--- src/rtl/neg_arbiter_pkg.sv ---
// Shared constants for the round-robin negation arbiter: default sizes,
// FSM state encodings and the most-negative operand helper.
package neg_arbiter_pkg;

    localparam int DEF_NREQ  = 4;
    localparam int DEF_WIDTH = 4;

    localparam logic [0:0] ST_EMPTY = 1'b0;
    localparam logic [0:0] ST_FULL  = 1'b1;

    // Bit pattern 1 followed by width-1 zeros; callers truncate to their width.
    function automatic logic [31:0] most_neg(input int width);
        return 32'(1) << (width - 1);
    endfunction

endpackage

--- src/rtl/neg_arbiter_if.sv ---
// Requester/result bus of neg_arbiter. out_ovf exists only when
// NEG_ARBITER_OVF_EN is defined.
interface neg_arbiter_if
    import neg_arbiter_pkg::*;
#(
    parameter int NREQ  = DEF_NREQ,
    parameter int WIDTH = DEF_WIDTH
);
    localparam int IW = $clog2(NREQ);

    logic [NREQ-1:0]       req_valid;
    logic [NREQ*WIDTH-1:0] req_data;
    logic [NREQ-1:0]       req_ready;
    logic                  out_valid;
    logic [WIDTH-1:0]      out_data;
    logic [IW-1:0]         out_id;
    logic                  out_ready;
`ifdef NEG_ARBITER_OVF_EN
    logic                  out_ovf;
`endif

    modport master (
        output req_valid, req_data, out_ready,
`ifdef NEG_ARBITER_OVF_EN
        input  out_ovf,
`endif
        input  req_ready, out_valid, out_data, out_id
    );

    modport slave (
        input  req_valid, req_data, out_ready,
`ifdef NEG_ARBITER_OVF_EN
        output out_ovf,
`endif
        output req_ready, out_valid, out_data, out_id
    );

endinterface

--- src/rtl/neg_core.sv ---
// Combinational two's-complement negation: result = ~operand + 1, truncated.
module neg_core #(
    parameter int WIDTH = 4
) (
    input  logic [WIDTH-1:0]        operand,
    output logic signed [WIDTH-1:0] result
);

    assign result = $signed(~operand + 1'b1);

endmodule

--- src/rtl/neg_arbiter.sv ---
// Round-robin arbiter feeding one shared negation unit into a single result
// register (EMPTY/FULL). Optional NEG_ARBITER_OVF_EN adds out_ovf.
module neg_arbiter
    import neg_arbiter_pkg::*;
#(
    parameter int NREQ  = DEF_NREQ,
    parameter int WIDTH = DEF_WIDTH
) (
    input  logic         clk,
    input  logic         rst_n,
    neg_arbiter_if.slave bus
);

    localparam int IW = $clog2(NREQ);
    localparam logic [WIDTH-1:0] MOST_NEG = WIDTH'(most_neg(WIDTH));

    logic [0:0]              state;
    logic [IW-1:0]           ptr;
    logic [IW-1:0]           gnt_idx;
    logic [IW:0]             cand;
    logic                    gnt_found;
    logic                    accept;
    logic                    fire;
    logic [WIDTH-1:0]        operand;
    logic signed [WIDTH-1:0] neg_val;

    // Search from ptr upward with wrap; first valid requester wins.
    always_comb begin
        gnt_found = 1'b0;
        gnt_idx   = '0;
        cand      = '0;
        for (int k = 0; k < NREQ; k++) begin
            cand = {1'b0, ptr} + (IW+1)'(k);
            if (cand >= (IW+1)'(NREQ))
                cand = cand - (IW+1)'(NREQ);
            if (!gnt_found && bus.req_valid[cand[IW-1:0]]) begin
                gnt_found = 1'b1;
                gnt_idx   = cand[IW-1:0];
            end
        end
    end

    // Reset gates the grant so no operand is consumed while rst_n is low.
    assign accept = rst_n && ((state == ST_EMPTY) || bus.out_ready);
    assign fire   = accept && gnt_found;

    always_comb begin
        bus.req_ready = '0;
        if (fire)
            bus.req_ready[gnt_idx] = 1'b1;
    end

    assign operand = bus.req_data[int'(gnt_idx)*WIDTH +: WIDTH];

    neg_core #(.WIDTH(WIDTH)) u_neg (
        .operand (operand),
        .result  (neg_val)
    );

    assign bus.out_valid = (state == ST_FULL);

    always_ff @(posedge clk) begin
        if (!rst_n) begin
            state        <= ST_EMPTY;
            ptr          <= '0;
            bus.out_data <= '0;
            bus.out_id   <= '0;
`ifdef NEG_ARBITER_OVF_EN
            bus.out_ovf  <= 1'b0;
`endif
        end else if (fire) begin
            state        <= ST_FULL;
            bus.out_data <= neg_val;
            bus.out_id   <= gnt_idx;
            ptr          <= (gnt_idx == IW'(NREQ-1)) ? '0 : gnt_idx + 1'b1;
`ifdef NEG_ARBITER_OVF_EN
            bus.out_ovf  <= (operand == MOST_NEG);
`endif
        end else if (state == ST_FULL && bus.out_ready) begin
            state <= ST_EMPTY;
        end
    end

endmodule
--- src/flat_wrapper.sv ---
// flat-port wrapper written by rule: the top's interface ports become plain ports
module neg_arbiter_flat import neg_arbiter_pkg::*;
#(
    parameter int NREQ  = DEF_NREQ,
    parameter int WIDTH = DEF_WIDTH
)
  (clk, rst_n, bus_req_valid, bus_req_data, bus_out_ready, bus_req_ready, bus_out_valid, bus_out_data, bus_out_id);
  neg_arbiter_if #(.NREQ(NREQ), .WIDTH(WIDTH)) bus_i ();
  input  logic clk;
  input  logic rst_n;
  input wire logic [$bits(bus_i.req_valid)-1:0] bus_req_valid;
  input wire logic [$bits(bus_i.req_data)-1:0] bus_req_data;
  input wire logic [$bits(bus_i.out_ready)-1:0] bus_out_ready;
  output wire logic [$bits(bus_i.req_ready)-1:0] bus_req_ready;
  output wire logic [$bits(bus_i.out_valid)-1:0] bus_out_valid;
  output wire logic [$bits(bus_i.out_data)-1:0] bus_out_data;
  output wire logic [$bits(bus_i.out_id)-1:0] bus_out_id;
  assign bus_i.req_valid = bus_req_valid;
  assign bus_i.req_data = bus_req_data;
  assign bus_i.out_ready = bus_out_ready;
  assign bus_req_ready = bus_i.req_ready;
  assign bus_out_valid = bus_i.out_valid;
  assign bus_out_data = bus_i.out_data;
  assign bus_out_id = bus_i.out_id;
  neg_arbiter #(.NREQ(NREQ), .WIDTH(WIDTH)) u_core (.clk(clk), .rst_n(rst_n), .bus(bus_i));
endmodule
--- config.mk ---
export PLATFORM = ihp-sg13g2
export DESIGN_NAME = neg_arbiter_flat
export DESIGN_NICKNAME = d
export VERILOG_FILES = /design/src/rtl/neg_arbiter_pkg.sv /design/src/rtl/neg_arbiter_if.sv /design/src/rtl/neg_core.sv /design/src/rtl/neg_arbiter.sv /design/src/flat_wrapper.sv
export SDC_FILE = /design/constraint.sdc
export NUM_CORES = 1
export LEC_CHECK = 0
export ABC_AREA = 1
export BUFFER_PORTS_ARGS = -buffer_cell sg13g2_buf_4
export CAP_MARGIN = 10
export CELL_PAD_IN_SITES_DETAIL_PLACEMENT = 1
export CELL_PAD_IN_SITES_GLOBAL_PLACEMENT = 2
export CORE_MARGIN = 20
export CORE_UTILIZATION = 25
export DETAILED_ROUTE_END_ITERATION = 10
export PLACE_DENSITY_LB_ADDON = 0.1
export SETUP_SLACK_MARGIN = 0.15
export SYNTH_ARGS = -nofsm -noshare
export SYNTH_HDL_FRONTEND = slang
export SYNTH_SLANG_ARGS = --single-unit
--- constraint.sdc ---
create_clock -name clk -period 1.4 [get_ports clk]
set_input_delay 0.14 -clock clk [delete_from_list [all_inputs] [get_ports clk]]
set_output_delay 0.14 -clock clk [all_outputs]
set_load 0.05 [all_outputs]
==> flow_summary.toml, run 1 <==
[floorplanning]
die_area_um2 = 14300
die_h_um = 120
core-area_um2 = 5990
num_rows = 20
die_x_um = 120
ioPinCount = 34
initial_core_util_pct = 26.5
num_tap_cells = 0

[cts]
cts_buffer_depth = 2
clk_latency_ps = 170
root_buffer = "buf_4"
path_clk_slew_ps = 40
cts.htree.levels = 1
cts_sinks = 9
cts_tree = "built"
cts_buffers = 3
cts_hold_buf = 0

[sta]
finalCriticalPeriod_ps = 1610
slew_headroom_pct = 93.2
post-route-period-util_pct = 115
finalHoldViolations = 0
drv_fanout = 0
layout_setup_ws_ps = -212
slew_viol_final = 0
tightest_slew_ps = 171
final.setup.tns_ps = -1420
timing.fmax_ghz = 0.620
fin_worst_skew_ps = 3.82
setup_viol = 10
rsz0062_at_grt = "yes"

[logic_synthesis]
synth_top_cell_by_area = "dfrbpq_1"
syn_area_um2 = 1590
syn_inst = 146
avgSynthCellArea_um2 = 10.9
yosys-top-cells-area = "dfrbpq_1 (28%), nand2_1 (24%), nor2_1 (8.7%)"
synth_top_cell_area_share_pct = 27.7
ys_warn_count = 1
ys_ff_latch = 9
synth_cell_type_count = 21
synth.most_common_cell = "nand2_1"
ys.flop_type = "dfrbpq_1"
ys_top_cells_by_count = "nand2_1 (53), nor2_1 (19), a21oi_1 (13)"
ys_seq_area_share_pct = 27.7

[detailed_routing]
drcViolationCount = 0
drtIter0Drc = 38
wl_per_cell_um = 20.9
vias = 1189
detail-route-antenna-nets = 0
vias_per_cell = 4.85
wl_um = 5110
drtPass1Iterations = 4

[global_routing]
grt_max_degree = 9
grtUsageTotal_pct = 5.15
grt_pass1_wl_um = 8280
overflow = 0
grt_pass1_vias = 1286
grt_antenna_before_repair = 0

[finish]
nets = 269
num_antenna_cells = 0
syn_to_final_growth_pct = 75.3
fillCellCount = 485
drive_gt1_share_pct = 38.0
multi_input_area_um2 = 1120
ff_latch_area_um2 = 443

[placement]
hpwl_um = 4090
gp_congestion = 0.529
io_buffers = 33

[worst_setup_path]
startpoint_type = "flip-flop"
path_cells = "buf_1 -> xor2_1 -> nand2_1 -> nand2_2 -> nor2_2 -> nor2_2 -> inv_2 -> nand2_2 -> buf_8 -> buf_8 -> nand3_1 -> nand2_1 -> nor2_2 -> nand2_2 -> o21ai_1 -> a21oi_1"
path_max_fanout = 5
crit_slowest_cell = "dfrbpq_2"
cpPeakStageDelay_ps = 220
crit_path_end_kind = "flip-flop"
path_delay_family = "simple AND/OR/NAND/NOR gates"
critPathKind = "flip-flop to flip-flop"
cp.required_ps = 1460
worstPathArrival_ps = 1670
crit_buf_inv = 4

[status]
violations = "negative setup slack"
status = "finished, violations left"

[hold_path]
worstHoldPathType = "input pin to flip-flop"

[job]
maxCapViolations = 0
==> flip-flops by register name (all words and copies together), names as in the netlist <==
register / flops
u_core.bus.out_valid: 1
u_core.bus.out_data: 4
u_core.bus.out_id: 2
u_core.ptr: 2
==> final cells by class <==
type / count / share of cell area [%]
clock buffers: 3 / 1.56
inverters: 12 / 2.67
clock inverters: 1 / 0.195
repair buffers: 90 / 37.0
multi-input cells: 121 / 40.4
flip-flops and latches: 9 / 15.9
tie cells: 9 / 2.34
==> worst register-to-register path, stage delays in order (launching register included) <==
cell and delay (ps):
dfrbpq_2 220, buf_1 100, xor2_1 120, nand2_1 70, nand2_2 80, nor2_2 100
nor2_2 60, inv_2 30, nand2_2 90, buf_8 110, buf_8 70, nand3_1 40
nand2_1 70, nor2_2 80, nand2_2 100, o21ai_1 110, a21oi_1 80
==> cell usage in the layout (no fill, tap or decap), drive strengths merged <==
cell    synthesis  layout
xnor2           2       2
tiehi           1       9
nand2          59      59
nor2           23      23
inv            12      13
a21oi          13      13
nor2b           4       4
nor3            1       1
nand2b          1       1
nand4           1       1
buf             3      93
a221oi          1       1
dfrbpq          9       9
nand3          10      10
o21ai           5       5
xor2            1       1
==> cell families after synthesis <==
family	synth area share, %
buf+inv	7.65
simple gates	50.2
compound gates	11.2
xor+xnor	2.74
flops	27.7
other cells	0.457
==> path summary, 6_finish.rpt <==
| check | end | depth (start not counted) | start | slack [ps] |
|---|---|---|---|---|
| setup / recovery | u_core.bus.out_data[3]$_SDFFE_PN0P_ | 16 | u_core.ptr[0]$_SDFFE_PN0P_ | -210 |
| hold / removal | u_core.bus.out_data[0]$_SDFFE_PN0P_ | 3 | rst_n | 150 |
| setup reg to reg | u_core.bus.out_data[3]$_SDFFE_PN0P_ | 16 | u_core.ptr[0]$_SDFFE_PN0P_ | -210 |
| hold reg to reg | u_core.bus.out_id[1]$_SDFFE_PN0P_ | 2 | u_core.bus.out_id[1]$_SDFFE_PN0P_ | 310 |
==> metrics by stage <==
stage	util, %	hold WS (ps)	cells	instance area (um2)	worst slack, ps
CTS	45.3	152	244	2710	-174
detailed placement	40.2	303	224	2400	-294
global placement	40.2	299	224	2400	-206
finish	46.5	151	245	2790	-212
global route	46.5	171	245	2790	-349
floorplan	-	227	154	1670	16.7
==> layer usage <==
| layer | global-route usage, % | routed length (um) | up-vias |
|---|---|---|---|
| Metal1 | - | - | 660 |
| Metal2 | 15.5 | 3280 | 513 |
| Metal3 | 6.38 | 1790 | 16 |
| Metal4 | 0 | 47 | 0 |
| Metal5 | 0 | 0 | - |
==> what timing repair did <==
item	in CTS	in global routing
hold endpoints to repair	0	0
pin swaps	15	5
gates resized for setup	28	14
setup buffers	16	1
setup endpoints to repair	12	13
Power of run 1 is left out: the tool's default activity adds up to more than one toggle a clock period on the data nets, which glitch-free logic cannot reach.
==> inputs of run 2 (changes only) <==
==> constraint.sdc (replaced) <==
create_clock -name clk -period 1.4 [get_ports clk]
set_input_delay 0.28 -clock clk [delete_from_list [all_inputs] [get_ports clk]]
set_output_delay 0.28 -clock clk [all_outputs]
set_load 0.05 [all_outputs]
==> flow_summary.toml, run 2 (same netlist as run 1, synthesis figures left out) <==
[worst_setup_path]
startpoint_type = "flip-flop"
path_max_fanout = 6
r2r_cells = 15
worstPathArrival_ps = 1360
r2r-end = "u_core.bus.out_data[3]$_SDFFE_PN0P_"
reg2reg_from = "u_core.ptr[0]$_SDFFE_PN0P_"
critPathLaunch = "u_core.ptr[0]$_SDFFE_PN0P_"
cp-endpoint = "bus_req_ready[0]"
r2r_slack_ps = -210
cp.required_ps = 1120
crit_path_end_kind = "primary output"
critPathKind = "flip-flop to primary output"

[sta]
finalCriticalPeriod_ps = 1640
finalHoldViolations = 0
tightest_slew_ps = 159
slew_viol_final = 0
holdWs_ps = 310
slew_headroom_pct = 93.6
timing.fmax_ghz = 0.611
post-route-period-util_pct = 117
drv_fanout = 0
rsz0062_at_grt = "yes"
fin_worst_skew_ps = 1.41
setup_viol = 8
layout_setup_ws_ps = -236

[hold_path]
worst_hold_path.num_cells = 3
worstHoldPathType = "input pin to flip-flop"

[placement]
gp_congestion = 0.515
io_buffers = 33
dp_slack_ps = -244
hpwl_um = 3850

[floorplanning]
num_rows = 20
initial_core_util_pct = 26.5
die_h_um = 120
ioPinCount = 34
core-area_um2 = 5990
die_x_um = 120
num_tap_cells = 0
die_area_um2 = 14300

[finish]
num_antenna_cells = 0
reg.largest.list = "u_core.bus.out_data: 4 flops, u_core.bus.out_id: 2 flops, u_core.ptr: 2 flops"
largest_reg_flops = 4
layout_commonest_cell = "nand2_1"
layout_common_cells = "nand2_1 (39), buf_4 (35), buf_1 (34), nand2_2 (20), nor2_2 (15)"
syn_to_final_growth_pct = 68.8
largest_register = "u_core.bus.out_data"
nets = 258
drive_gt1_share_pct = 38.9

[detailed_routing]
wl_per_cell_um = 19.2
vias = 1104
vias_per_cell = 4.72
wl_um = 4490
drtPass1Iterations = 4
drcViolationCount = 0
detail-route-antenna-nets = 0
drtIter0Drc = 33

[job]
maxCapViolations = 0

[global_routing]
grt_pass1_wl_um = 7320
grt_max_degree = 9
overflow = 0
grtUsageTotal_pct = 4.48
grt_pass1_vias = 1252
grt_antenna_before_repair = 0

[status]
violations = "negative setup slack"
status = "finished, violations left"

[cts]
cts.htree.levels = 1
cts_hold_buf = 0
path_clk_slew_ps = 40
cts_sinks = 9
cts_tree = "built"
cts_buffer_depth = 2
root_buffer = "buf_4"
clk_latency_ps = 160
cts_buffers = 3
## run 2: how the worst min path moves through the flow
stage                                              from                                  end  slack (ps)
CTS                                               rst_n  u_core.bus.out_data[0]$_SDFFE_PN0P_         310
floorplan                                         rst_n  u_core.bus.out_data[0]$_SDFFE_PN0P_         370
detailed placement  u_core.bus.out_data[2]$_SDFFE_PN0P_  u_core.bus.out_data[2]$_SDFFE_PN0P_         310
global placement      u_core.bus.out_id[0]$_SDFFE_PN0P_    u_core.bus.out_id[0]$_SDFFE_PN0P_         300
global route                                      rst_n  u_core.bus.out_data[0]$_SDFFE_PN0P_         320
finish                                            rst_n  u_core.bus.out_data[0]$_SDFFE_PN0P_         310
## run 2: critical path, stage by stage (launching register included)
cell and delay (ps):
dfrbpq_2 240, buf_8 110, nand2_2 60, nand2_2 50, nor2_1 40, o21ai_1 160, nand2_1 100, nor2b_2 110
buf_8 110, nand2_2 60, nor2_2 70, buf_8 100
## run 2: routing by layer
metal	wire (um)	up-vias	GRT usage, %
Metal1	-	636	-
Metal2	2810	468	12.4
Metal3	1680	0	6.28
Metal4	0	0	0
Metal5	0	-	0
## run 2: cell type report
class | count | area (um2)
multi-input cells | 121 | 1120
fillers | 475 | 3300
tie cells | 9 | 65.3
clock inverters | 1 | 5.44
repair buffers | 79 | 931
clock buffers | 3 | 43.5
flip-flops and latches | 9 | 443
inverters | 12 | 74.4
## run 2: repair_timing
action / CTS / global route
gates resized for setup: 18 / 13
setup buffers: 9 / 4
pin swaps: 15 / 13
endpoints found under the setup margin: 12 / 12
## run 2: per-stage QoR
stage          cell area [um2]  util (%)  std cells  TNS, ps
3_5_place_dp              2380      39.8        217    -1720
5_1_grt                   2680      44.8        234    -2760
4_1_cts                   2600      43.4        230    -1550
2_1_floorplan             1690         -        154        0
6_report                  2680      44.8        234    -1550
3_3_place_gp              2380      39.8        217    -1390
Power of run 2 is left out for the same reason.
==> inputs of run 3 (changes only) <==
- ABC_AREA: 1 -> unset
- CORE_UTILIZATION: 25 -> 26
==> flow_summary.toml, run 3 <==
[cts]
cts_tree = "built"
clk_latency_ps = 160
cts_sinks = 9
path_clk_slew_ps = 60
cts_buffers = 3
cts_buffer_depth = 2
cts_hold_buf = 0
cts.htree.levels = 1
root_buffer = "buf_2"

[detailed_routing]
vias = 671
drcViolationCount = 0
drtIter0Drc = 35
vias_per_cell = 5.08
drtPass1Iterations = 4
wl_per_cell_um = 25.1
detail-route-antenna-nets = 0
wl_um = 3320

[logic_synthesis]
ys_top_cells_by_count = "dfrbpq_1 (9), and2_1 (7), a21oi_1 (6)"
ys_warn_count = 1
synth_comb_area_leader = "multiplexers"
ys.flop_type = "dfrbpq_1"
syn_inst = 66
synth.most_common_cell = "dfrbpq_1"
synth_top_cell_by_area = "dfrbpq_1"
syn_area_um2 = 1150
avgSynthCellArea_um2 = 17.4
ys_ff_latch = 9
synthSimpleGateAreaFrac_pct = 19.8
synth_top_cell_area_share_pct = 38.4
synth_xor_area_share_pct = 3.80
synth_compound_area_share_pct = 11.2
synth_cell_type_count = 22
ys_seq_area_share_pct = 38.4
synth_mux_area_share_pct = 19.9
yosys-top-cells-area = "dfrbpq_1 (38%), mux4_1 (13%), and2_1 (5.5%)"

[finish]
syn_to_final_growth_pct = 76.9
reg.largest.list = "u_core.bus.out_data: 4 flops, u_core.bus.out_id: 2 flops, u_core.ptr: 2 flops"
fillCellCount = 281
ff_latch_area_um2 = 445
nets = 156
layout_common_cells = "buf_4 (29), buf_1 (15), buf_8 (9), tiehi (9)"
layout_commonest_cell = "buf_4"
multi_input_area_um2 = 666
drive_gt1_share_pct = 44.7
num_antenna_cells = 0
largest_reg_flops = 4
largest_register = "u_core.bus.out_data"

[global_routing]
grtUsageTotal_pct = 4.25
grt_pass1_wl_um = 5090
grt_pass1_vias = 774
overflow = 0
grt_max_degree = 7
grt_antenna_before_repair = 0

[sta]
setup_viol = 8
post-route-period-util_pct = 106
final.setup.tns_ps = -351
holdWs_ps = 280
slew_headroom_pct = 91.9
timing.fmax_ghz = 0.677
fin_worst_skew_ps = 6.99
finalHoldViolations = 0
tightest_slew_ps = 202
rsz0062_at_grt = "yes"
finalCriticalPeriod_ps = 1480
slew_viol_final = 0
layout_setup_ws_ps = -77.7
drv_fanout = 0

[worst_setup_path]
critPathKind = "flip-flop to flip-flop"
crit_slowest_cell = "mux4_1"
crit_path_end_kind = "flip-flop"
worstPathArrival_ps = 1510
path_delay_family = "multiplexers"
crit_buf_inv = 2
path_max_fanout = 5
path_cells = "mux2_1 -> a221oi_1 -> buf_2 -> buf_8 -> mux4_1 -> nor3_2 -> xor2_1 -> o21ai_1"
startpoint_type = "flip-flop"
cpPeakStageDelay_ps = 260
r2r_slack_ps = -80
cp.required_ps = 1430

[power]
power_uw = 918
power_leakage_nw = 128
ir_drop_mv = 4.86
powerDensity_nw_per_um2 = 453

[floorplanning]
die_h_um = 106
die_area_um2 = 11300
num_tap_cells = 0
die_x_um = 106
num_rows = 16
initial_core_util_pct = 28.6
ioPinCount = 34
core-area_um2 = 4010

[status]
violations = "negative setup slack"
status = "finished, violations left"

[hold_path]
worstHoldPathType = "input pin to flip-flop"

[placement]
dp_slack_ps = -81.3
io_buffers = 33
hpwl_um = 2620
gp_congestion = 0.543

[job]
maxCapViolations = 0
-- run 3: area by class of cell --
class / count / area share, %
repair buffers: 57 / 38.4
multi-input cells: 48 / 32.8
flip-flops and latches: 9 / 21.9
tie cells: 9 / 3.22
inverters: 5 / 2.06
clock buffers: 3 / 1.34
clock inverters: 1 / 0.268
-- run 3: path summary, 6_finish.rpt --
| path | start | endpoint | cells after the start |
|---|---|---|---|
| worst max-delay path | u_core.ptr[1]$_SDFFE_PN0P_ | u_core.bus.out_data[3]$_SDFFE_PN0P_ | 8 |
| worst min-delay path | rst_n | u_core.ptr[1]$_SDFFE_PN0P_ | 2 |
| worst min register to register | u_core.bus.out_data[2]$_SDFFE_PN0P_ | u_core.bus.out_data[2]$_SDFFE_PN0P_ | 2 |
| worst max register to register | u_core.ptr[1]$_SDFFE_PN0P_ | u_core.bus.out_data[3]$_SDFFE_PN0P_ | 8 |
-- run 3: cells by family after synthesis --
logic type      after synthesis
simple gates                 24
buf+inv                       8
compound gates               13
flops                         9
mux                           8
other cells                   1
xor+xnor                      3
-- run 3: repair_timing --
action	CTS	global route
setup buffers	6	2
pin swaps	6	9
endpoints found under the setup margin	8	9
gates resized for setup	11	9
endpoints found under the hold margin	0	0
-- run 3: through the flow --
| step | instance area [um2] | utilization [%] | cells |
|---|---|---|---|
| final | 2030 | 50.6 | 132 |
| after global routing | 2030 | 50.6 | 132 |
| after CTS | 1950 | 48.7 | 130 |
| after detailed placement | 1800 | 44.9 | 120 |
| after global placement | 1800 | 44.9 | 120 |
| after floorplan | 1240 | - | 74 |
-- run 3: power breakdown --
group / switching [mW] / internal (mW)
Combinational: 0.184 / 0.224
Sequential: 0.0143 / 0.391
Clock: 0.0605 / 0.0449
-- run 3: per-layer routing --
metal | vias to the layer above | wire, um | GRT usage (%)
Metal1 | 371 | - | -
Metal2 | 296 | 1710 | 10.2
Metal3 | 4 | 1590 | 7.18
Metal4 | 0 | 27 | 0
Metal5 | - | 0 | 0
-- run 3: worst register-to-register path, delay by kind of cell (launching register included) --
family / cells / stage delay (ps)
mux: 2 / 430
compound gates: 2 / 250
buf+inv: 2 / 230
flops: 1 / 220
xor+xnor: 1 / 90
simple gates: 1 / 130
Note: power is estimated with default switching activity, not from simulation.
